This design was run with a modified .lib file in place of the original IHP SG13G2 PDK's. Gate delays, capacitances and power were changed (see the excerpt below), so these are not the results of the original IHP SG13G2. The PDK's .lef, .gds and wire RC files are unchanged.

$ cat config.mk
export PLATFORM = ihp-sg13g2
export DESIGN_NAME = inst_fetch_flat
export DESIGN_NICKNAME = d
export VERILOG_FILES = /design/src/rtl/inst_fetch_if.sv /design/src/rtl/inst_fetch.sv /design/src/flat_wrapper.sv
export SDC_FILE = /design/constraint.sdc
export NUM_CORES = 1
export LEC_CHECK = 0
export BUFFER_PORTS_ARGS = -buffer_cell sg13g2_buf_2
export CORE_MARGIN = 35
export CORE_UTILIZATION = 46
export DETAILED_ROUTE_END_ITERATION = 7
export HOLD_SLACK_MARGIN = 0.12
export LIB_FILES = /design/modified/sg13g2_stdcell_typ_1p20V_25C.lib
export PLACE_DENSITY = 0.69
export SLEW_MARGIN = 20
export SYNTH_ARGS = -nofsm -noshare
export SYNTH_HDL_FRONTEND = slang
export SYNTH_SLANG_ARGS = --single-unit
$ cat constraint.sdc
create_clock -name clk -period 1.8 [get_ports clk]
set_clock_uncertainty 0.1 [all_clocks]
set_input_delay 0.09 -clock clk [delete_from_list [all_inputs] [get_ports clk]]
set_output_delay 0.09 -clock clk [all_outputs]
set_load 0.05 [all_outputs]
$ cat src/rtl/inst_fetch_if.sv
// Fetch-stage bundle: redirect input, instruction-memory request/response,
// and the decode-side valid/ready handoff plus the fetch PC trace output.
// master = fetch unit side, slave = surrounding pipeline / memory side.
interface inst_fetch_if;
    logic        redirect_valid;
    logic [31:0] redirect_pc;
    logic        imem_req_valid;
    logic        imem_req_ready;
    logic [31:0] imem_req_addr;
    logic        imem_resp_valid;
    logic [31:0] imem_resp_data;
    logic        if_valid;
    logic        if_ready;
    logic [31:0] if_pc;
    logic [31:0] if_inst;
    logic [31:0] fetch_pc;

    modport master (
        input  redirect_valid, redirect_pc,
        input  imem_req_ready, imem_resp_valid, imem_resp_data,
        input  if_ready,
        output imem_req_valid, imem_req_addr,
        output if_valid, if_pc, if_inst, fetch_pc
    );

    modport slave (
        output redirect_valid, redirect_pc,
        output imem_req_ready, imem_resp_valid, imem_resp_data,
        output if_ready,
        input  imem_req_valid, imem_req_addr,
        input  if_valid, if_pc, if_inst, fetch_pc
    );
endinterface

$ cat src/rtl/inst_fetch.sv
// Sequential fetch front end: owns the fetch PC, issues in-order imem requests.
// Latency: response in cycle N is presented to decode in cycle N+1.
// Backpressure: credit-limited to DEPTH requests+buffered instrs; no comb path if_ready->req.
module inst_fetch #(
    parameter logic [31:0] RESET_PC = 32'h0000_0000,
    parameter int          DEPTH    = 2
) (
    input  logic         clk,
    input  logic         rst,
    inst_fetch_if.master bus
);
    localparam int PW = $clog2(DEPTH);
    localparam int CW = $clog2(DEPTH + 1);
    localparam logic [CW:0] DEPTH_C = (CW + 1)'(DEPTH);

    // Fetch PC and in-order tag queue of issued-but-unanswered request addresses
    logic [31:0]   fetch_pc_q, fetch_pc_d;
    logic [31:0]   tag_mem_q [DEPTH];
    logic [PW-1:0] tag_wr_q, tag_rd_q;
    logic [CW-1:0] out_q, out_d;
    logic [CW-1:0] disc_q, disc_d;

    // Instruction buffer holding {pc, inst} pairs for decode
    logic [31:0]   buf_pc_q   [DEPTH];
    logic [31:0]   buf_inst_q [DEPTH];
    logic [PW-1:0] buf_wr_q, buf_rd_q;
    logic [CW-1:0] buf_cnt_q, buf_cnt_d;
    logic          if_valid_q;

    logic [CW:0]   credits;
    logic          req_fire;
    logic          resp;
    logic          resp_keep;
    logic          pop;
    logic          redirect;

    assign redirect  = bus.redirect_valid;
    assign credits   = {1'b0, out_q} + {1'b0, buf_cnt_q};
    assign req_fire  = bus.imem_req_valid && bus.imem_req_ready;
    assign resp      = bus.imem_resp_valid;
    // Responses are dropped while wrong-path work drains, and during a redirect cycle
    assign resp_keep = resp && (disc_q == '0) && !redirect;
    // A pop during redirect is moot: the whole buffer is cleared anyway
    assign pop       = if_valid_q && bus.if_ready && !redirect;

    assign bus.imem_req_valid = (credits < DEPTH_C) && !redirect && !rst;
    assign bus.imem_req_addr  = fetch_pc_q;
    assign bus.fetch_pc       = fetch_pc_q;
    assign bus.if_valid       = if_valid_q;
    assign bus.if_pc          = if_valid_q ? buf_pc_q[buf_rd_q]   : 32'h0;
    assign bus.if_inst        = if_valid_q ? buf_inst_q[buf_rd_q] : 32'h0;

    // Next-state for PC, outstanding count, discard count and buffer occupancy
    always_comb begin
        fetch_pc_d = fetch_pc_q;
        out_d      = out_q + CW'(req_fire) - CW'(resp);
        disc_d     = disc_q;
        buf_cnt_d  = buf_cnt_q + CW'(resp_keep) - CW'(pop);
        if (redirect) begin
            fetch_pc_d = {bus.redirect_pc[31:2], 2'b00};
            // Everything still in flight after this cycle's retire is wrong-path
            disc_d     = out_q - CW'(resp);
            buf_cnt_d  = '0;
        end else begin
            if (req_fire) begin
                fetch_pc_d = fetch_pc_q + 32'd4;
            end
            if (resp && (disc_q != '0)) begin
                disc_d = disc_q - CW'(1'b1);
            end
        end
    end

    // Control state with asynchronous reset
    always_ff @(posedge clk or posedge rst) begin
        if (rst) begin
            fetch_pc_q <= {RESET_PC[31:2], 2'b00};
            tag_wr_q   <= '0;
            tag_rd_q   <= '0;
            out_q      <= '0;
            disc_q     <= '0;
            buf_wr_q   <= '0;
            buf_rd_q   <= '0;
            buf_cnt_q  <= '0;
            if_valid_q <= 1'b0;
        end else begin
            fetch_pc_q <= fetch_pc_d;
            out_q      <= out_d;
            disc_q     <= disc_d;
            buf_cnt_q  <= buf_cnt_d;
            if_valid_q <= (buf_cnt_d != '0);
            if (req_fire) begin
                tag_wr_q <= tag_wr_q + PW'(1'b1);
            end
            if (resp) begin
                tag_rd_q <= tag_rd_q + PW'(1'b1);
            end
            if (redirect) begin
                buf_wr_q <= '0;
                buf_rd_q <= '0;
            end else begin
                if (resp_keep) begin
                    buf_wr_q <= buf_wr_q + PW'(1'b1);
                end
                if (pop) begin
                    buf_rd_q <= buf_rd_q + PW'(1'b1);
                end
            end
        end
    end

    // Data storage for tags and buffered instructions; validity tracked by pointers
    always_ff @(posedge clk) begin
        if (req_fire) begin
            tag_mem_q[tag_wr_q] <= fetch_pc_q;
        end
        if (resp_keep) begin
            buf_pc_q[buf_wr_q]   <= tag_mem_q[tag_rd_q];
            buf_inst_q[buf_wr_q] <= bus.imem_resp_data;
        end
    end
endmodule

$ cat src/flat_wrapper.sv
// flat-port wrapper written by rule: the top's interface ports become plain ports
module inst_fetch_flat 
#(
    parameter logic [31:0] RESET_PC = 32'h0000_0000,
    parameter int          DEPTH    = 2
)
  (clk, rst, bus_redirect_valid, bus_redirect_pc, bus_imem_req_ready, bus_imem_resp_valid, bus_imem_resp_data, bus_if_ready, bus_imem_req_valid, bus_imem_req_addr, bus_if_valid, bus_if_pc, bus_if_inst, bus_fetch_pc);
  inst_fetch_if bus_i ();
  input  logic clk;
  input  logic rst;
  input wire logic [$bits(bus_i.redirect_valid)-1:0] bus_redirect_valid;
  input wire logic [$bits(bus_i.redirect_pc)-1:0] bus_redirect_pc;
  input wire logic [$bits(bus_i.imem_req_ready)-1:0] bus_imem_req_ready;
  input wire logic [$bits(bus_i.imem_resp_valid)-1:0] bus_imem_resp_valid;
  input wire logic [$bits(bus_i.imem_resp_data)-1:0] bus_imem_resp_data;
  input wire logic [$bits(bus_i.if_ready)-1:0] bus_if_ready;
  output wire logic [$bits(bus_i.imem_req_valid)-1:0] bus_imem_req_valid;
  output wire logic [$bits(bus_i.imem_req_addr)-1:0] bus_imem_req_addr;
  output wire logic [$bits(bus_i.if_valid)-1:0] bus_if_valid;
  output wire logic [$bits(bus_i.if_pc)-1:0] bus_if_pc;
  output wire logic [$bits(bus_i.if_inst)-1:0] bus_if_inst;
  output wire logic [$bits(bus_i.fetch_pc)-1:0] bus_fetch_pc;
  assign bus_i.redirect_valid = bus_redirect_valid;
  assign bus_i.redirect_pc = bus_redirect_pc;
  assign bus_i.imem_req_ready = bus_imem_req_ready;
  assign bus_i.imem_resp_valid = bus_imem_resp_valid;
  assign bus_i.imem_resp_data = bus_imem_resp_data;
  assign bus_i.if_ready = bus_if_ready;
  assign bus_imem_req_valid = bus_i.imem_req_valid;
  assign bus_imem_req_addr = bus_i.imem_req_addr;
  assign bus_if_valid = bus_i.if_valid;
  assign bus_if_pc = bus_i.if_pc;
  assign bus_if_inst = bus_i.if_inst;
  assign bus_fetch_pc = bus_i.fetch_pc;
  inst_fetch #(.RESET_PC(RESET_PC), .DEPTH(DEPTH)) u_core (.clk(clk), .rst(rst), .bus(bus_i));
endmodule
$ cat ihp-sg13g2_excerpts/config.mk
# From ihp-sg13g2/config.mk (excerpt)
# A value set with ?= is a default, which the design's own settings replace.
export DONT_USE_CELLS += \
sg13g2_lgcp_1 \
sg13g2_sighold \
sg13g2_slgcp_1 \
sg13g2_dfrbp_2
export IO_PLACER_V ?= Metal2
export IO_PLACER_H ?= Metal3
export MIN_ROUTING_LAYER    ?= Metal2
export MAX_ROUTING_LAYER    ?= Metal5
$ cat ihp-sg13g2_excerpts/tech.lef
# From ihp-sg13g2/lef/sg13g2_tech.lef (excerpt)
LAYER Metal2
  TYPE ROUTING ;
  DIRECTION VERTICAL ;
  PITCH 0.48 ;
  WIDTH 0.20 ;
END Metal2
LAYER Metal3
  TYPE ROUTING ;
  DIRECTION HORIZONTAL ;
  PITCH 0.42 ;
  WIDTH 0.20 ;
END Metal3
LAYER Metal4
  TYPE ROUTING ;
  DIRECTION VERTICAL ;
  PITCH 0.48 ;
  WIDTH 0.20 ;
END Metal4
LAYER Metal5
  TYPE ROUTING ;
  DIRECTION HORIZONTAL ;
  PITCH 0.42 ;
  WIDTH 0.20 ;
END Metal5
# From ihp-sg13g2/lef/sg13g2_stdcell.lef (excerpt)
SITE CoreSite
  CLASS CORE ;
  SIZE 0.48 BY 3.78 ;
END CoreSite
$ cat ihp-sg13g2_excerpts/setRC.tcl
# From ihp-sg13g2/setRC.tcl (excerpt)
# kohm/um and pF/um, for estimates until the routed wires are extracted.
set_layer_rc -layer Metal2 -resistance 2.53519E-03 -capacitance 1.69121E-04
set_layer_rc -layer Metal3 -resistance 1.54329E-03 -capacitance 1.82832E-04
set_layer_rc -layer Metal4 -resistance 6.31424E-04 -capacitance 1.66454E-04
set_layer_rc -layer Metal5 -resistance 6.84051E-04 -capacitance 8.57431E-05
set_wire_rc -signal -resistance 2.07259E-03 -capacitance 1.73072E-04
set_wire_rc -clock -resistance 2.48603E-03 -capacitance 1.44812E-04
$ cat ihp-sg13g2_excerpts/modified/cells.lib
/* modified .lib: these are not the original PDK's values */
/* Excerpt of the modified library that the flow read. It holds, for a selection of cell families,
   the type with the most total area after synthesis of the first run. It also covers part of the
   worst setup path after synthesis of the first run. Delay tables are given for some arcs of that
   path, cut to the rows and columns near its slews and loads. The other tables are samples, cut to
   their first index points. Other cells, attributes and tables are omitted. */
/* /design/modified/sg13g2_stdcell_typ_1p20V_25C.lib (modified) */
library (sg13g2_stdcell_typ_1p20V_25C) {
  delay_model : table_lookup;
  capacitive_load_unit (1,pf);
  leakage_power_unit : "1pW";
  time_unit : "1ns";
  voltage_unit : "1V";
  nom_voltage : 1.2;
  power_lut_template (POWER_7x7ds1) {
    variable_1 : input_transition_time;
    variable_2 : total_output_net_capacitance;
  }
  lu_table_template (TIMING_DELAY_7x7ds1) {
    variable_1 : input_net_transition;
    variable_2 : total_output_net_capacitance;
  }
  power_lut_template (passive_POWER_7x1ds1) {
    variable_1 : input_transition_time;
  }
  cell (sg13g2_a21oi_1) {
    area : 9.072;
    cell_leakage_power : 168.281;
    pin (Y) {
      direction : "output";
      function : "!((A1*A2)+B1)";
      timing () {
        related_pin : "A1";
        timing_sense : negative_unate;
        timing_type : combinational;
        cell_rise (TIMING_DELAY_7x7ds1) {
          index_1 ("0.0186, 0.0966, 0.174");
          index_2 ("0.001, 0.0234, 0.039");
          values ( \
            "0.0361209, 0.137601, 0.206927", \
            "0.0559388, 0.162595, 0.232247", \
            "0.0667872, 0.183608, 0.254146" \
          );
        }
      }
    }
    pin (A1) {
      direction : "input";
      capacitance : 0.0037674;
      rise_capacitance : 0.0037324;
      fall_capacitance : 0.0038024;
    }
    pin (A2) {
      direction : "input";
      capacitance : 0.00381186;
      rise_capacitance : 0.00386977;
      fall_capacitance : 0.00375395;
    }
    pin (B1) {
      direction : "input";
      capacitance : 0.00359786;
      rise_capacitance : 0.003686;
      fall_capacitance : 0.00350974;
    }
  }
  cell (sg13g2_and2_1) {
    area : 9.072;
    cell_leakage_power : 295.862;
    pin (X) {
      direction : "output";
      function : "(A*B)";
      timing () {
        related_pin : "A";
        timing_sense : positive_unate;
        timing_type : combinational;
        cell_rise (TIMING_DELAY_7x7ds1) {
          index_1 ("0.0186, 0.0966");
          index_2 ("0.001, 0.0234");
          values ( \
            "0.0643086, 0.13103", \
            "0.0955326, 0.163198" \
          );
        }
      }
      internal_power () {
        related_pin : "B";
        rise_power (POWER_7x7ds1) {
          index_1 ("0.0186, 0.0966, 0.174");
          index_2 ("0.001, 0.0234, 0.039");
          values ( \
            "0.0116016, 0.0121991, 0.0122026", \
            "0.0112355, 0.0117704, 0.0119135", \
            "0.0111689, 0.0116148, 0.0116664" \
          );
        }
      }
    }
    pin (A) {
      direction : "input";
      capacitance : 0.00223745;
      rise_capacitance : 0.00223905;
      fall_capacitance : 0.00223585;
    }
    pin (B) {
      direction : "input";
      capacitance : 0.00223179;
      rise_capacitance : 0.00227876;
      fall_capacitance : 0.00218481;
    }
  }
  cell (sg13g2_buf_1) {
    area : 7.2576;
    cell_leakage_power : 229.459;
    pin (X) {
      direction : "output";
      function : "A";
    }
    pin (A) {
      direction : "input";
      capacitance : 0.00208232;
      rise_capacitance : 0.00210931;
      fall_capacitance : 0.00205533;
    }
  }
  cell (sg13g2_buf_16) {
    area : 45.36;
    pin (X) {
      direction : "output";
      function : "A";
      timing () {
        related_pin : "A";
        timing_sense : positive_unate;
        timing_type : combinational;
        cell_rise (TIMING_DELAY_7x7ds1) {
          index_1 ("0.3294, 0.6408, 1.263");
          index_2 ("0.001, 0.3744");
          values ( \
            "0.161209, 0.24672", \
            "0.212447, 0.308703", \
            "0.281236, 0.394214" \
          );
        }
      }
    }
    pin (A) {
      direction : "input";
      capacitance : 0.0156859;
      rise_capacitance : 0.0159489;
      fall_capacitance : 0.0154229;
    }
  }
  cell (sg13g2_buf_8) {
    area : 23.5872;
    pin (X) {
      direction : "output";
      function : "A";
      timing () {
        related_pin : "A";
        timing_sense : positive_unate;
        timing_type : combinational;
        cell_rise (TIMING_DELAY_7x7ds1) {
          index_1 ("0.0966, 0.174, 0.3294");
          index_2 ("0.001, 0.1872");
          values ( \
            "0.0983624, 0.17608", \
            "0.12419, 0.203969", \
            "0.161536, 0.246001" \
          );
        }
      }
    }
    pin (A) {
      direction : "input";
      capacitance : 0.00788052;
      rise_capacitance : 0.00801214;
      fall_capacitance : 0.0077489;
    }
  }
  cell (sg13g2_dfrbpq_1) {
    area : 48.9888;
    cell_leakage_power : 975.086;
    pin (Q) {
      direction : "output";
      function : "IQ";
      timing () {
        related_pin : "CLK";
        timing_sense : non_unate;
        timing_type : rising_edge;
        cell_rise (TIMING_DELAY_7x7ds1) {
          index_1 ("0.0186, 0.0966, 0.174");
          index_2 ("0.0648, 0.108, 0.18");
          values ( \
            "0.434397, 0.588606, 0.845545", \
            "0.483293, 0.637604, 0.894707", \
            "0.516222, 0.670485, 0.927485" \
          );
        }
      }
    }
    pin (CLK) {
      direction : "input";
      capacitance : 0.0025758;
      rise_capacitance : 0.0027615;
      fall_capacitance : 0.00235916;
      internal_power () {
        rise_power (passive_POWER_7x1ds1) {
          index_1 ("0.0186, 0.0966, 0.174");
          values ( \
            "0.0167911, 0.016204, 0.0162441" \
          );
        }
      }
    }
    pin (D) {
      direction : "input";
      capacitance : 0.00132025;
      rise_capacitance : 0.00131086;
      fall_capacitance : 0.00132964;
    }
    pin (RESET_B) {
      direction : "input";
      capacitance : 0.00473059;
      rise_capacitance : 0.00473983;
      fall_capacitance : 0.00472289;
    }
    ff (IQ,IQN) {
      clear : "RESET_B'";
      clocked_on : "CLK";
      next_state : "D";
    }
  }
  cell (sg13g2_inv_1) {
    area : 5.4432;
    cell_leakage_power : 81.2741;
    pin (Y) {
      direction : "output";
      function : "!(A)";
      timing () {
        related_pin : "A";
        timing_sense : negative_unate;
        timing_type : combinational;
        cell_rise (TIMING_DELAY_7x7ds1) {
          index_1 ("0.0186, 0.0966, 0.174");
          index_2 ("0.001, 0.0234");
          values ( \
            "0.0265285, 0.109517", \
            "0.0513851, 0.164319", \
            "0.0638025, 0.207729" \
          );
        }
      }
    }
    pin (A) {
      direction : "input";
      capacitance : 0.00301082;
      rise_capacitance : 0.00306516;
      fall_capacitance : 0.0029565;
    }
  }
  cell (sg13g2_mux2_1) {
    area : 18.144;
    cell_leakage_power : 532.092;
    pin (X) {
      direction : "output";
      function : "(!S*A0)+(S*A1)";
      timing () {
        related_pin : "A0";
        timing_sense : positive_unate;
        timing_type : combinational;
        cell_rise (TIMING_DELAY_7x7ds1) {
          index_1 ("0.0186, 0.0966, 0.174");
          index_2 ("0.001, 0.0234, 0.039");
          values ( \
            "0.0629876, 0.119291, 0.154682", \
            "0.0913016, 0.14787, 0.183338", \
            "0.110569, 0.16785, 0.203431" \
          );
        }
      }
      internal_power () {
        related_pin : "S";
        rise_power (POWER_7x7ds1) {
          index_1 ("0.0186, 0.0966");
          index_2 ("0.001, 0.0234");
          values ( \
            "0.00789679, 0.00822791", \
            "0.00781732, 0.00813166" \
          );
        }
      }
    }
    pin (A0) {
      direction : "input";
      capacitance : 0.00339227;
      rise_capacitance : 0.00344407;
      fall_capacitance : 0.00334046;
    }
    pin (A1) {
      direction : "input";
      capacitance : 0.00351922;
      rise_capacitance : 0.00357082;
      fall_capacitance : 0.00346763;
    }
    pin (S) {
      direction : "input";
      capacitance : 0.00616138;
      rise_capacitance : 0.00621784;
      fall_capacitance : 0.00610492;
    }
  }
  cell (sg13g2_nand2_1) {
    area : 7.2576;
    cell_leakage_power : 117.806;
    pin (Y) {
      direction : "output";
      function : "!(A*B)";
    }
    pin (A) {
      direction : "input";
      capacitance : 0.00277049;
      rise_capacitance : 0.00281053;
      fall_capacitance : 0.00273045;
    }
    pin (B) {
      direction : "input";
      capacitance : 0.002859;
      rise_capacitance : 0.00297219;
      fall_capacitance : 0.00274579;
    }
  }
  cell (sg13g2_nand4_1) {
    area : 10.8864;
    pin (Y) {
      direction : "output";
      function : "!(A*B*C*D)";
      timing () {
        related_pin : "C";
        timing_sense : negative_unate;
        timing_type : combinational;
        cell_fall (TIMING_DELAY_7x7ds1) {
          index_1 ("0.0186, 0.0966, 0.174");
          index_2 ("0.001, 0.0234");
          values ( \
            "0.0831492, 0.26997", \
            "0.110082, 0.301457", \
            "0.128901, 0.328829" \
          );
        }
      }
    }
    pin (A) {
      direction : "input";
      capacitance : 0.00275619;
      rise_capacitance : 0.00278637;
      fall_capacitance : 0.002726;
    }
    pin (B) {
      direction : "input";
      capacitance : 0.00288993;
      rise_capacitance : 0.0029827;
      fall_capacitance : 0.00279714;
    }
    pin (C) {
      direction : "input";
      capacitance : 0.00290791;
      rise_capacitance : 0.00301288;
      fall_capacitance : 0.00280293;
    }
    pin (D) {
      direction : "input";
      capacitance : 0.00287937;
      rise_capacitance : 0.00299642;
      fall_capacitance : 0.00276232;
    }
  }
  cell (sg13g2_nor2_1) {
    area : 7.2576;
    cell_leakage_power : 134.336;
    pin (Y) {
      direction : "output";
      function : "!(A+B)";
    }
    pin (A) {
      direction : "input";
      capacitance : 0.00361841;
      rise_capacitance : 0.00358449;
      fall_capacitance : 0.00365232;
    }
    pin (B) {
      direction : "input";
      capacitance : 0.00347368;
      rise_capacitance : 0.0035614;
      fall_capacitance : 0.00338595;
    }
  }
  cell (sg13g2_nor4_2) {
    area : 21.7728;
    pin (Y) {
      direction : "output";
      function : "!(A+B+C+D)";
      timing () {
        related_pin : "A";
        timing_sense : negative_unate;
        timing_type : combinational;
        cell_rise (TIMING_DELAY_7x7ds1) {
          index_1 ("0.0186, 0.0966, 0.174");
          index_2 ("0.001, 0.0468");
          values ( \
            "0.110092, 0.382253", \
            "0.135293, 0.407999", \
            "0.151781, 0.427337" \
          );
        }
      }
    }
    pin (A) {
      direction : "input";
      capacitance : 0.00685307;
      rise_capacitance : 0.0067739;
      fall_capacitance : 0.00693223;
    }
    pin (B) {
      direction : "input";
      capacitance : 0.00680342;
      rise_capacitance : 0.00678277;
      fall_capacitance : 0.00682405;
    }
    pin (C) {
      direction : "input";
      capacitance : 0.00674975;
      rise_capacitance : 0.00678318;
      fall_capacitance : 0.00671632;
    }
    pin (D) {
      direction : "input";
      capacitance : 0.00658542;
      rise_capacitance : 0.00680523;
      fall_capacitance : 0.00636562;
    }
  }
  cell (sg13g2_o21ai_1) {
    area : 9.072;
    cell_leakage_power : 186.161;
    pin (Y) {
      direction : "output";
      function : "!((A1+A2)*B1)";
      timing () {
        related_pin : "A2";
        timing_sense : negative_unate;
        timing_type : combinational;
        cell_rise (TIMING_DELAY_7x7ds1) {
          index_1 ("0.0966, 0.174, 0.3294");
          index_2 ("0.001, 0.0234, 0.039");
          values ( \
            "0.126572, 0.362868, 0.517991", \
            "0.1563, 0.412985, 0.568738", \
            "0.199189, 0.506148, 0.67108" \
          );
        }
      }
    }
    pin (A1) {
      direction : "input";
      capacitance : 0.00296696;
      rise_capacitance : 0.00304848;
      fall_capacitance : 0.00288545;
    }
    pin (A2) {
      direction : "input";
      capacitance : 0.00293973;
      rise_capacitance : 0.00310424;
      fall_capacitance : 0.00277522;
    }
    pin (B1) {
      direction : "input";
      capacitance : 0.00282447;
      rise_capacitance : 0.00290367;
      fall_capacitance : 0.00274528;
    }
  }
  cell (sg13g2_or4_1) {
    area : 14.5152;
    cell_leakage_power : 209.744;
    pin (X) {
      direction : "output";
      function : "(A+B+C+D)";
      timing () {
        related_pin : "A";
        timing_sense : positive_unate;
        timing_type : combinational;
        cell_rise (TIMING_DELAY_7x7ds1) {
          index_1 ("0.0186, 0.0966, 0.174");
          index_2 ("0.001, 0.0234, 0.039");
          values ( \
            "0.0938945, 0.190695, 0.252113", \
            "0.153776, 0.250364, 0.311802", \
            "0.195155, 0.29346, 0.354674" \
          );
        }
      }
    }
    pin (A) {
      direction : "input";
      capacitance : 0.00235494;
      rise_capacitance : 0.00236693;
      fall_capacitance : 0.00234296;
    }
    pin (B) {
      direction : "input";
      capacitance : 0.00227241;
      rise_capacitance : 0.00230435;
      fall_capacitance : 0.00224047;
    }
    pin (C) {
      direction : "input";
      capacitance : 0.00224259;
      rise_capacitance : 0.00228899;
      fall_capacitance : 0.00219621;
    }
    pin (D) {
      direction : "input";
      capacitance : 0.00216788;
      rise_capacitance : 0.00226278;
      fall_capacitance : 0.00207299;
    }
  }
  cell (sg13g2_tiehi) {
    area : 7.2576;
    cell_leakage_power : 107.422;
    pin (L_HI) {
      direction : "output";
      function : "1";
    }
  }
  cell (sg13g2_xor2_1) {
    area : 14.5152;
    cell_leakage_power : 415.838;
    pin (X) {
      direction : "output";
      function : "(A^B)";
      timing () {
        related_pin : "A";
        timing_sense : non_unate;
        timing_type : combinational;
        cell_rise (TIMING_DELAY_7x7ds1) {
          index_1 ("0.0186, 0.0966");
          index_2 ("0.001, 0.0234, 0.039");
          values ( \
            "0.0804549, 0.261214, 0.385015", \
            "0.119655, 0.306561, 0.430765" \
          );
        }
      }
    }
    pin (A) {
      direction : "input";
      capacitance : 0.00540055;
      rise_capacitance : 0.00546483;
      fall_capacitance : 0.00533627;
    }
    pin (B) {
      direction : "input";
      capacitance : 0.00482747;
      rise_capacitance : 0.00490376;
      fall_capacitance : 0.00475118;
    }
  }
}
(results with the modified .lib)
### Word-level counts from Yosys, hierarchy flattened

Memories as Yosys holds them, arrays and structs flattened.
Index checks and enable logic that the tools add are counted.

* flip-flop bits (word level): 43
* latch bits: 0
* memory bits (writable): 192
* ROM bits: 0
* input bits: 70
* output and inout port bits: 130
* word-level logic and storage cells: 57
* memories: 3

Memories
* u_core.buf_inst_q: depth 2, bits a word 32, read ports 1, clocked after Yosys merged registers in 0, wr ports 1, RTL line inst_fetch.sv:25 `logic [31:0] buf_inst_q [DEPTH];`
* u_core.buf_pc_q: depth 2, bits a word 32, read ports 1, clocked after Yosys merged registers in 0, wr ports 1, RTL line inst_fetch.sv:24 `logic [31:0] buf_pc_q [DEPTH];`
* u_core.tag_mem_q: depth 2, bits a word 32, read ports 1, clocked after Yosys merged registers in 0, wr ports 1, RTL line inst_fetch.sv:18 `logic [31:0] tag_mem_q [DEPTH];`

* $add $sub $neg: 12
* $mul: 0
* divide/modulo/power cells: 0
* magnitude comparators: 1
* eq/ne operators: 0
* shift operators: 0
* mux-type cells: 15
* bitwise logic cells: 0
* reduce and logical (&&, ||, !) cells: 17

Operators with widths (count)
* $mux 32: 4
* $add 32x3->32 const B: 1
* $reduce_bool 2->1: 6
* $logic_and 1x1->1: 8
* $mux 1: 8
* $mux 2: 3
* $sub 2x1->2: 3
* $add 1x1->1 const B: 4
* $add 2x1->2: 2
* $add 2x2->3: 1
* $lt 3x2->1 const B: 1
* $logic_not 1->1: 2
* $logic_not 2->1: 1
* $sub 2x1->2 const B: 1

### Longest topological paths before layout

Gate-level depths: netlist of the first run.

* depth in word-level cells: 7
* mapped depth: 9
* depth with buffers taken out: 5

### Worst setup path before layout of the first run

OpenSTA, ideal clock, no wires.

* path type: register to register
* start point: register u_core.fetch_pc_q[4] (netlist: u_core.bus.fetch_pc[4])
* end point: register u_core.fetch_pc_q[17] (netlist: u_core.bus.fetch_pc[17])
* setup time: 0.156 ns
* arrival: 1.592 ns
* data required time: 1.544 ns
* setup slack: -0.048 ns
* cell stages (with the launch flop): 9
* path buffers: 3
* period minus slack after synthesis: 1.848 ns
* cell sequence: dfrbpq_1 buf_16 nand4_1 buf_4 nor4_2 buf_8 nand4_1 o21ai_1 nand2b_1

* longest elaborated chain between the ends: 3

RTL lines
* from (decl): RTL line inst_fetch.sv:17 `logic [31:0] fetch_pc_q, fetch_pc_d;`
* from (signal assigned): RTL line inst_fetch.sv:77 `fetch_pc_q <= {RESET_PC[31:2], 2'b00};`
* from (signal assigned): RTL line inst_fetch.sv:87 `fetch_pc_q <= fetch_pc_d;`
* $add 32x3->32: RTL line inst_fetch.sv:66 `fetch_pc_d = fetch_pc_q + 32'd4;`
* $mux 32: RTL line inst_fetch.sv:65 `if (req_fire) begin`
* $mux 32: RTL line inst_fetch.sv:59 `if (redirect) begin`

Every way passes these cells. The select of a mux whose other input is x is not followed.
A chain may end at the register's enable or synchronous reset.

### Final worst setup path of the first run

* start point: register u_core.fetch_pc_q[2] (netlist: u_core.bus.fetch_pc[2])
* end point: register u_core.fetch_pc_q[24] (netlist: u_core.bus.fetch_pc[24])

The elaborated chain is that of the path after synthesis.

### The excerpt's cells in the synthesized netlist of the first run

Instances and area
* dfrbpq_1: count 225, total area 11022.5 sq um
* mux2_1: count 174, total area 3157.1 sq um
* and2_1: count 75, total area 680.4 sq um
* buf_1: count 88, total area 638.7 sq um
* a21oi_1: count 69, total area 626.0 sq um
* o21ai_1: count 67, total area 607.8 sq um
* nand2_1: count 77, total area 558.8 sq um
* nor2_1: count 50, total area 362.9 sq um
* buf_16: count 3, total area 136.1 sq um
* xor2_1: count 6, total area 87.1 sq um
* buf_8: count 3, total area 70.8 sq um
* nand4_1: count 6, total area 65.3 sq um
* inv_1: count 11, total area 59.9 sq um
* or4_1: count 3, total area 43.5 sq um
* nor4_2: count 1, total area 21.8 sq um
* tiehi: count 1, total area 7.3 sq um
* types not in the excerpt (20): count 166, total area 1731.9 sq um
* all cells: count 1025, total area 19877.7 sq um

### Cell delays on the worst setup path before layout of the first run

OpenSTA, ideal clock, no wires.

* path type: register to register
* launch clock arrival: 0.0000 ns

Arc by arc
* dfrbpq_1: pins CLK->Q, transitions rise->rise, slew at the input 0.0000 ns, output load 0.0681 pF, arc delay 0.4344 ns, arrival at the output 0.4344 ns
* buf_16: pins A->X, transitions rise->rise, slew at the input 0.3639 ns, output load 0.0233 pF, arc delay 0.1721 ns, arrival at the output 0.6064 ns
* nand4_1: pins C->Y, transitions rise->fall, slew at the input 0.0379 ns, output load 0.0033 pF, arc delay 0.1088 ns, arrival at the output 0.7152 ns
* buf_4: pins A->X, transitions fall->fall, slew at the input 0.0810 ns, output load 0.0178 pF, arc delay 0.1094 ns, arrival at the output 0.8246 ns
* nor4_2: pins A->Y, transitions fall->rise, slew at the input 0.0321 ns, output load 0.0219 pF, arc delay 0.2386 ns, arrival at the output 1.0632 ns
* buf_8: pins A->X, transitions rise->rise, slew at the input 0.2476 ns, output load 0.0325 pF, arc delay 0.1558 ns, arrival at the output 1.2190 ns
* nand4_1: pins C->Y, transitions rise->fall, slew at the input 0.0418 ns, output load 0.0055 pF, arc delay 0.1292 ns, arrival at the output 1.3482 ns
* o21ai_1: pins A2->Y, transitions fall->rise, slew at the input 0.1119 ns, output load 0.0022 pF, arc delay 0.1451 ns, arrival at the output 1.4933 ns
* nand2b_1: pins A_N->Y, transitions rise->rise, slew at the input 0.1240 ns, output load 0.0013 pF, arc delay 0.0985 ns, arrival at the output 1.5918 ns

* arrival: 1.5918 ns
* data required time: 1.5441 ns
* setup slack: -0.0477 ns

(results with the modified .lib)
==> flow_summary.json, run 1 <==
{
  "design.core.area_mm2": 0.0424,
  "synth_area_mm2": 0.0199,
  "worst_ep_arrival_time_ns": 1.69,
  "die_width_um": 278,
  "worst-path-buf-inv": 1,
  "grt_pass1_wl_um": 60900,
  "clk_latency_ns": 0.30,
  "final_max_slew_viol_count": 0,
  "nWellTaps": 0,
  "synth_area_per_cell_um2": 19.4,
  "synth_top_area_share_pct": 55.5,
  "first_global_vias": 8830,
  "yosysTopAreaCell": "dfrbpq_1",
  "grt_overflow": 0,
  "worst_ir_drop_vdd_mv": 10.2,
  "worstMarginPinSlew_ns": 0.276,
  "slowest_delay_ns": 0.27,
  "clock_sinks": 225,
  "p_leak_uw": 2.32,
  "worstPathCellList": "nand4_1 -> nor4_2 -> buf_2 -> nand3_1 -> o21ai_1 -> nand3_1",
  "cts-buffers-inserted": 38,
  "ys_types": 36,
  "ys_seq_elements": 225,
  "clock-root-buffer": "buf_8",
  "htreeDepth": 3,
  "power.total_uw": 24900,
  "cts.clk_slew.worst_paths_ns": 0.03,
  "die_y_um": 278,
  "port-buffer-count": 191,
  "period_share_pct": 92.2,
  "route.metal3.wl_um": 20800,
  "via_per_inst": 5.33,
  "cpMostUsedCell": "nand3_1",
  "cp_slowest_cell": "dfrbpq_2",
  "row_count": 54,
  "critPathMaxFanout": 8,
  "cts_buffer_depth": 3,
  "dp_cells": 1412,
  "drt_iter0_drc": 273,
  "synth_cells": 1025,
  "track_usage_pct": 6.78,
  "gp_congestion": 0.578,
  "wl_metal2_um": 19700,
  "wl_um": 40800,
  "critical_path_class": "reg2reg",
  "whs_ns": 0.256,
  "maxCapViolCount": 0,
  "rsz0062_at_grt": "no",
  "maxSlewHeadroom_pct": 89.0,
  "final_cells": 1524,
  "wl_metal4_um": 252,
  "cpLargestDelayFamily": "simple AND/OR/NAND/NOR gates",
  "fin_tns_setup_ns": 0,
  "cts_setup_buffers": 0,
  "dpl_cell_area_mm2": 0.0229,
  "dominantRegCellSynth": "dfrbpq_1",
  "drt-wirelength-per-cell_um": 26.8,
  "antenna_cells": 0,
  "ys_warn_count": 1,
  "die_area_mm2": 0.0772,
  "area_delta_synth_final_pct": 29.5,
  "fin_area_mm2": 0.0257,
  "drc": 0,
  "drt.antenna.violating_nets": 0,
  "period_needed_ns": 1.66,
  "grt_max_degree": 9,
  "power_density_mw_per_mm2": 967,
  "synthTopCellsByArea": "dfrbpq_1 (55%), mux2_1 (16%), and2_1 (3.4%), buf_1 (3.2%), a21oi_1 (3.1%)",
  "synth-seq-area-share_pct": 55.5,
  "start_util_pct": 46.9,
  "min_path_type": "reg2reg",
  "final_nets": 1591,
  "status": "finished clean",
  "max_freq_mhz": 602,
  "endpoint_kind": "flop",
  "dpl.hpwl_um": 31700,
  "critical_path_required_ns": 1.83,
  "cp-start-kind": "flop",
  "drive_above_1_share_pct": 18.2,
  "grt_antenna_before_repair": 0,
  "io_pins": 200,
  "setup_viol": 0,
  "drv_fanout": 0,
  "cts_tree": "done",
  "vias": 8116,
  "hold_viol_final": 0,
  "dr.pass1.iters": 6
}
[stage by stage]
step	setup WS (ns)	util [%]
5_1_grt	0.0127	60.7
3_3_place_gp	0.119	53.9
2_1_floorplan	0.0443	-
4_1_cts	0.0583	60.6
6_report	0.140	60.7
3_5_place_dp	0.113	53.9
[final cells by class]
cell class / instances / area, um^2
repair buffers: 395 / 3970
tie cells: 190 / 1380
flip-flops and latches: 225 / 11000
inverters: 12 / 67.1
fillers: 2131 / 16700
clock inverters: 1 / 5.44
multi-input cells: 659 / 7580
clock buffers: 42 / 1710
[cell usage after synthesis, types with 6 or more instances]
cell type / n
dfrbpq_1: 225
mux2_1: 174
buf_1: 88
nand2_1: 77
and2_1: 75
a21oi_1: 69
o21ai_1: 67
nor2_1: 50
nor2b_1: 38
nand3_1: 26
a22oi_1: 23
buf_2: 22
buf_4: 11
inv_1: 11
nand2b_1: 9
nand3b_1: 6
nand4_1: 6
xor2_1: 6
[per-layer routing]
layer   part of all wire (%)  vias up  GRT usage [%]
Metal5                     0        -              0
Metal4                  0.62        0              0
Metal3                    51       67           12.4
Metal2                    48     3600           15.0
Metal1                     -     4449              -
[flip-flops by register name, indices dropped and copies added (netlist names)]
| register | cells |
|---|---|
| u_core.buf_pc_q | 60 |
| u_core.buf_wr_q | 1 |
| u_core.buf_inst_q | 64 |
| u_core.tag_mem_q | 60 |
| u_core.buf_rd_q | 1 |
| u_core.tag_rd_q | 1 |
| u_core.buf_cnt_q | 2 |
| u_core.out_q | 2 |
| u_core.tag_wr_q | 1 |
| u_core.bus.fetch_pc | 30 |
| u_core.bus.if_valid | 1 |
| u_core.disc_q | 2 |
[kinds of logic (layout without fill, tap and decap cells)]
group,Yosys count,after routing,synth area share (%)
simple gates,311,311,13.6
xor+xnor,10,10,0.730
mux,176,176,16.1
buf+inv,139,450,6.40
compound gates,162,162,7.66
flops,225,225,55.5
other cells,2,190,0.0730
[report_power, final]
| group | switching [uW] | internal, uW |
|---|---|---|
| clock | 1410 | 3320 |
| combinational | 2630 | 2170 |
| sequential | 756 | 14600 |
[cells in the final DEF (no fill, tap or decap), types with 4 or more instances in the layout]
master / synthesis / final
dfrbpq_1: 225 / 220
nand3_1: 26 / 26
buf_2: 22 / 218
buf_1: 88 / 101
buf_8: 3 / 12
nand2_1: 77 / 77
nand2b_1: 9 / 9
tiehi: 1 / 184
xnor2_1: 4 / 4
nor3_1: 4 / 4
dlygate4sd3_1: 0 / 69
tielo: 1 / 6
a22oi_1: 23 / 23
nor2_1: 50 / 50
nor2b_1: 38 / 38
mux2_1: 174 / 174
nand3b_1: 6 / 6
buf_16: 3 / 33
and2_1: 75 / 75
a21oi_1: 69 / 69
nand4_1: 6 / 6
o21ai_1: 67 / 67
xor2_1: 6 / 6
dfrbpq_2: 0 / 5
buf_4: 11 / 4
and4_1: 4 / 4
inv_1: 11 / 12
[worst register-to-register path: stages (launching register included)]
cell,delay [ns]
dfrbpq_2,0.27
nand4_1,0.18
nor4_2,0.27
buf_2,0.20
nand3_1,0.18
o21ai_1,0.20
nand3_1,0.10
[worst paths after layout]
kind	slack [ns]	cells after the start	startpoint	to
setup / recovery	0.14	6	u_core.bus.fetch_pc[2]$_DFFE_PP0P_	u_core.bus.fetch_pc[24]$_DFFE_PP0P_
hold / removal	0.26	1	u_core.tag_mem_q[0][17]$_DFFE_PP_	u_core.tag_mem_q[0][17]$_DFFE_PP_
setup reg to reg	0.14	6	u_core.bus.fetch_pc[2]$_DFFE_PP0P_	u_core.bus.fetch_pc[24]$_DFFE_PP0P_
hold reg to reg	0.26	1	u_core.tag_mem_q[0][17]$_DFFE_PP_	u_core.tag_mem_q[0][17]$_DFFE_PP_
max in group asynchronous	0.57	5	rst	u_core.bus.fetch_pc[4]$_DFFE_PP0P_
min in group asynchronous	0.53	3	rst	u_core.tag_wr_q$_DFFE_PP0P_
[repair_timing]
action	CTS	global route
hold endpoints to repair	105	0
resized for setup	0	3
endpoints found under the setup margin	0	21
hold buffers	69	0
(Power assumes the default switching activity.)
==> run 2: changes to the inputs <==
--- a/config.mk
+++ b/config.mk
@@ -6,9 +6,10 @@
 export NUM_CORES = 1
 export LEC_CHECK = 0
 export BUFFER_PORTS_ARGS = -buffer_cell sg13g2_buf_2
-export CORE_MARGIN = 35
+export CORE_MARGIN = 20
 export CORE_UTILIZATION = 46
 export DETAILED_ROUTE_END_ITERATION = 7
+export GPL_TIMING_DRIVEN = 1
 export HOLD_SLACK_MARGIN = 0.12
 export LIB_FILES = /design/modified/sg13g2_stdcell_typ_1p20V_25C.lib
 export PLACE_DENSITY = 0.69
(results with the modified .lib)
==> run 2 against run 1 <==
Compared with the run above:
- design area hardly changed
- core utilization is 0.14 points higher
- register-to-register slack worse by 0.02 ns
- worst hold slack worse by 0.11 ns
- final cell count is 0.26% lower
- first-iteration DRC count is 12% lower
- largest cell class unchanged
- critical endpoint is now u_core.bus.fetch_pc[26]$_DFFE_PP0P_
- flip-flop and latch count stayed put
- combinational power is 1% lower
- routed wire length is 9.9% lower
- critical path type unchanged
==> flow_summary.json, run 2 (synthesized netlist as in run 1, its figures left out) <==
{
  "final_cells": 1520,
  "grt_antenna_before_repair": 0,
  "clock-root-buffer": "buf_8",
  "regMostFlops": "u_core.buf_inst_q",
  "vias": 8038,
  "die_y_um": 248,
  "cts-buffers-inserted": 38,
  "fin_tns_setup_ns": 0,
  "power_density_mw_per_mm2": 964,
  "wl_metal4_um": 322,
  "critPathMaxFanout": 8,
  "grt_pass1_wl_um": 57900,
  "area_delta_synth_final_pct": 29.5,
  "track_usage_pct": 7.86,
  "cts.clk_slew.worst_paths_ns": 0.03,
  "maxSlewHeadroom_pct": 88.5,
  "drive_above_1_share_pct": 18.2,
  "dpl.hpwl_um": 28400,
  "cp-start-kind": "flop",
  "nWellTaps": 0,
  "final_max_slew_viol_count": 0,
  "layout_commonest_cell": "dfrbpq_1",
  "port-buffer-count": 191,
  "hold_viol_final": 0,
  "final_nets": 1587,
  "largest_reg_flops": 64,
  "via_per_inst": 5.29,
  "clock_sinks": 225,
  "p_leak_uw": 2.34,
  "setup_viol": 0,
  "drv_fanout": 0,
  "dp_cells": 1407,
  "design.core.area_mm2": 0.0423,
  "grt_overflow": 0,
  "worstMarginPinSlew_ns": 0.289,
  "die_area_mm2": 0.0614,
  "start_util_pct": 47.0,
  "min_path_type": "in2reg",
  "clk_latency_ns": 0.30,
  "endpoint_kind": "flop",
  "worst_ir_drop_vdd_mv": 13.2,
  "fill_cells": 2050,
  "critical_path_class": "reg2reg",
  "dpl_cell_area_mm2": 0.0229,
  "die_width_um": 248,
  "period_needed_ns": 1.68,
  "critical_path_required_ns": 1.83,
  "maxCapViolCount": 0,
  "cts_tree": "done",
  "fin_ws_ns": 0.122,
  "wl_um": 36800,
  "status": "finished clean",
  "cts_buffer_depth": 3,
  "htreeDepth": 3,
  "gp_congestion": 0.605,
  "dr.pass1.iters": 4,
  "drt-wirelength-per-cell_um": 24.2,
  "layout_common_cells": "dfrbpq_1 (221), buf_2 (211), tiehi (184)",
  "first_global_vias": 8843,
  "reg.largest.list": "u_core.buf_inst_q: 64 flops, u_core.buf_pc_q: 60 flops, u_core.tag_mem_q: 60 flops",
  "fin_area_mm2": 0.0257,
  "drt_iter0_drc": 241,
  "wl_metal2_um": 18300,
  "drc": 0,
  "post-route-util_pct": 60.8,
  "post-place-ws_ns": 0.137,
  "max_freq_mhz": 596,
  "period_share_pct": 93.2,
  "row_count": 54,
  "antenna_cells": 0,
  "grt_max_degree": 9,
  "io_pins": 200,
  "drt.antenna.violating_nets": 0,
  "worst_ep_arrival_time_ns": 1.71,
  "route.metal3.wl_um": 18100,
  "rsz0062_at_grt": "no"
}
-- run 2: changes by cell type in the layout (fill, tap and decap cells not counted), sizes merged --
cell,change
buf,-4
-- run 2: worst max-delay path, stage by stage (launching register included) --
cell	delay, ns
dfrbpq_1	0.27
nor4_1	0.27
nand3_1	0.18
buf_4	0.14
a22oi_1	0.07
dlygate4sd3_1	0.41
nand3_1	0.08
-- run 2: path summary, 6_finish.rpt --
path | from | endpoint | slack, ns | cells after the start
min in group asynchronous | rst | u_core.bus.fetch_pc[25]$_DFFE_PP0P_ | 0.16 | 2
setup / recovery | u_core.out_q[1]$_DFF_PP0_ | u_core.bus.fetch_pc[26]$_DFFE_PP0P_ | 0.12 | 6
setup reg to reg | u_core.out_q[1]$_DFF_PP0_ | u_core.bus.fetch_pc[26]$_DFFE_PP0P_ | 0.12 | 6
max in group asynchronous | rst | u_core.bus.fetch_pc[6]$_DFFE_PP0P_ | 1.05 | 4
hold reg to reg | u_core.tag_mem_q[0][26]$_DFFE_PP_ | u_core.tag_mem_q[0][26]$_DFFE_PP_ | 0.26 | 1
hold / removal | rst | u_core.out_q[0]$_DFF_PP0_ | 0.14 | 4
-- run 2: cell type report --
class	instances	area [um^2]	area share [%]
repair buffers	391	3980	15.5
clock inverters	1	5.44	0.0211
multi-input cells	659	7570	29.4
inverters	12	67.1	0.261
flip-flops and latches	225	11000	42.9
clock buffers	42	1710	6.64
tie cells	190	1380	5.36
-- run 2: what timing repair did --
action                                 4_1_cts  5_1_grt
setup buffers                                0        1
endpoints found under the hold margin      103        0
setup endpoints to repair                    0        4
hold buffers                                69        0
gates resized for setup                      0        1
-- run 2: routing by layer --
metal	track usage (%)	vias up	part of all wire, %
Metal1	-	4437	-
Metal2	18.2	3535	50
Metal3	13.7	66	49
Metal4	0	0	0.88
Metal5	0	-	0
-- run 2: power breakdown --
group	switching, uW	internal, uW	total [uW]
clock	1400	3320	4720
sequential	768	14600	15300
combinational	2550	2180	4730
total	4720	20100	24800
-- run 2: metrics by stage --
stage | hold WS, ns | power [uW]
after detailed placement | 0.188 | 20100
after global placement | 0.187 | 20000
after CTS | 0.157 | 25000
final | 0.141 | 24800
after floorplan | 0.101 | 18800
after global routing | 0.139 | 25700
==> run 3: changes to the inputs <==
--- a/config.mk
+++ b/config.mk
@@ -6,6 +6,7 @@
 export NUM_CORES = 1
 export LEC_CHECK = 0
 export BUFFER_PORTS_ARGS = -buffer_cell sg13g2_buf_2
+export CORE_ASPECT_RATIO = 0.7
 export CORE_MARGIN = 20
 export CORE_UTILIZATION = 46
 export DETAILED_ROUTE_END_ITERATION = 7
(results with the modified .lib)
==> run 3 against run 2 <==
Compared with the run above:
- power increased by 0.55%
- flip-flop and latch count unchanged
- fmax increased by 0.71%
- die area is 0.43% higher
- clock-buffer cell count unchanged
- first-iteration DRC count grew 55%
- design area increased by 0.40%
==> flow_summary.json, run 3 (synthesized netlist as in run 1, its figures left out) <==
{
  "cts-buffers-inserted": 38,
  "fin_tns_setup_ns": 0,
  "r2r_setup_slack_ns": 0.13,
  "max_freq_mhz": 600,
  "design.core.area_mm2": 0.0422,
  "critPathMaxFanout": 6,
  "ff2ff_path_depth": 7,
  "min_path_type": "in2async",
  "status": "finished clean",
  "regArea_mm2": 0.0110,
  "cp_slowest_cell": "or4_1",
  "final_max_slew_viol_count": 0,
  "critical_path_required_ns": 1.84,
  "dpl.hpwl_um": 31100,
  "worstMarginPinSlew_ns": 0.289,
  "cts_tree": "done",
  "regMostFlops": "u_core.buf_inst_q",
  "endpoint_kind": "flop",
  "start_util_pct": 47.1,
  "cp-start-kind": "flop",
  "reg.largest.list": "u_core.buf_inst_q: 64 flops, u_core.buf_pc_q: 60 flops, u_core.tag_mem_q: 60 flops",
  "drive_above_1_share_pct": 18.2,
  "crit_start": "u_core.bus.fetch_pc[5]$_DFFE_PP0P_",
  "grt_antenna_before_repair": 0,
  "io_pins": 200,
  "die_area_mm2": 0.0617,
  "dr.pass1.iters": 4,
  "grt_max_degree": 9,
  "clk_latency_ns": 0.30,
  "p_leak_uw": 2.28,
  "layout_commonest_cell": "dfrbpq_1",
  "fill_cells": 2135,
  "track_usage_pct": 8.61,
  "antenna_cells": 0,
  "row_count": 45,
  "fin_area_mm2": 0.0258,
  "drt-wirelength-per-cell_um": 26.4,
  "cts_buffer_depth": 3,
  "area_delta_synth_final_pct": 30.0,
  "drt.antenna.violating_nets": 0,
  "first_global_vias": 9025,
  "die_y_um": 214,
  "clock-root-buffer": "buf_8",
  "worstPathCellList": "nand4_1 -> nor4_2 -> buf_8 -> buf_1 -> nand3_1 -> or4_1 -> nand3_1",
  "worst_ep_arrival_time_ns": 1.71,
  "largest_reg_flops": 64,
  "cpMostUsedCell": "nand3_1",
  "critical_path_class": "reg2reg",
  "wl_um": 40600,
  "cp.depth": 7,
  "worst_ir_drop_vdd_mv": 10.8,
  "grt_pass1_wl_um": 62800,
  "period_needed_ns": 1.67,
  "power_density_mw_per_mm2": 965,
  "worst-path-buf-inv": 2,
  "htreeDepth": 3,
  "final_nets": 1603,
  "gp_congestion": 0.532,
  "setup_viol": 0,
  "power.total_uw": 24900,
  "drc": 0,
  "nWellTaps": 0,
  "port-buffer-count": 191,
  "cpLargestDelayFamily": "simple AND/OR/NAND/NOR gates",
  "drt_iter0_drc": 373,
  "setup.worst_path.end": "u_core.bus.fetch_pc[26]$_DFFE_PP0P_",
  "die_width_um": 288,
  "drv_fanout": 0,
  "maxSlewHeadroom_pct": 88.5,
  "dpl_cell_area_mm2": 0.0230,
  "layout_common_cells": "dfrbpq_1 (219), buf_2 (212), tiehi (184)",
  "via_per_inst": 5.44,
  "hold_viol_final": 0,
  "worstReg2RegEnd": "u_core.bus.fetch_pc[26]$_DFFE_PP0P_",
  "r2r_start": "u_core.bus.fetch_pc[5]$_DFFE_PP0P_",
  "clock_sinks": 225,
  "cts.clk_slew.worst_paths_ns": 0.03,
  "period_share_pct": 92.6,
  "multi_input_area_mm2": 0.00757,
  "maxCapViolCount": 0,
  "rsz0062_at_grt": "no",
  "vias": 8349,
  "slowest_delay_ns": 0.28,
  "grt_overflow": 0
}
## run 3: changes by cell type in the layout (fill, tap and decap cells not counted), sizes merged
cell,change
buf,+18
dlygate4sd3,-2
## run 3: repair_timing
item | 4_1_cts | 5_1_grt
hold buffers | 67 | 0
setup buffers | 0 | 2
gates resized for setup | 0 | 4
endpoints found under the setup margin | 0 | 20
endpoints found under the hold margin | 101 | 0
## run 3: per-stage QoR
stage | hold WS (ns) | util, % | setup WS [ns] | instances
finish | 0.159 | 61.2 | 0.134 | 1536
global route | 0.153 | 61.2 | 0.0109 | 1536
CTS | 0.129 | 61.2 | 0.0219 | 1534
detailed placement | 0.184 | 54.5 | 0.161 | 1424
global placement | 0.184 | 54.5 | 0.190 | 1424
floorplan | 0.101 | - | 0.0443 | 1213
## run 3: routing by layer
| layer | vias to the layer above | wire [um] | GRT usage, % |
|---|---|---|---|
| Metal2 | 3770 | 22000 | 21.2 |
| Metal1 | 4474 | - | - |
| Metal4 | 0 | 530 | 0.0499 |
| Metal3 | 105 | 18100 | 14.0 |
| Metal5 | - | 0 | 0 |
## run 3: worst min path at each step
| stage | from | to | slack, ns |
|---|---|---|---|
| after global routing | rst | u_core.bus.fetch_pc[28]$_DFFE_PP0P_ | 0.15 |
| after detailed placement | bus_redirect_pc[23] | u_core.bus.fetch_pc[23]$_DFFE_PP0P_ | 0.18 |
| after global placement | bus_redirect_pc[23] | u_core.bus.fetch_pc[23]$_DFFE_PP0P_ | 0.18 |
| after floorplan | bus_redirect_pc[20] | u_core.bus.fetch_pc[20]$_DFFE_PP0P_ | 0.10 |
| final | rst | u_core.bus.fetch_pc[28]$_DFFE_PP0P_ | 0.16 |
| after CTS | rst | u_core.bus.fetch_pc[25]$_DFFE_PP0P_ | 0.13 |
## run 3: area by class of cell
| cell class | instances | area share, % |
|---|---|---|
| multi-input combinational | 659 | 29.3 |
| tie | 190 | 5.34 |
| inverter | 12 | 0.260 |
| timing repair buffer | 407 | 15.8 |
| sequential | 225 | 42.7 |
| clock buffer | 42 | 6.61 |
| clock inverter | 1 | 0.0211 |
## run 3: power by group
part | switching (uW) | total [uW] | internal (uW)
Clock | 1450 | 4770 | 3330
Combinational | 2610 | 4810 | 2200
Sequential | 777 | 15400 | 14600
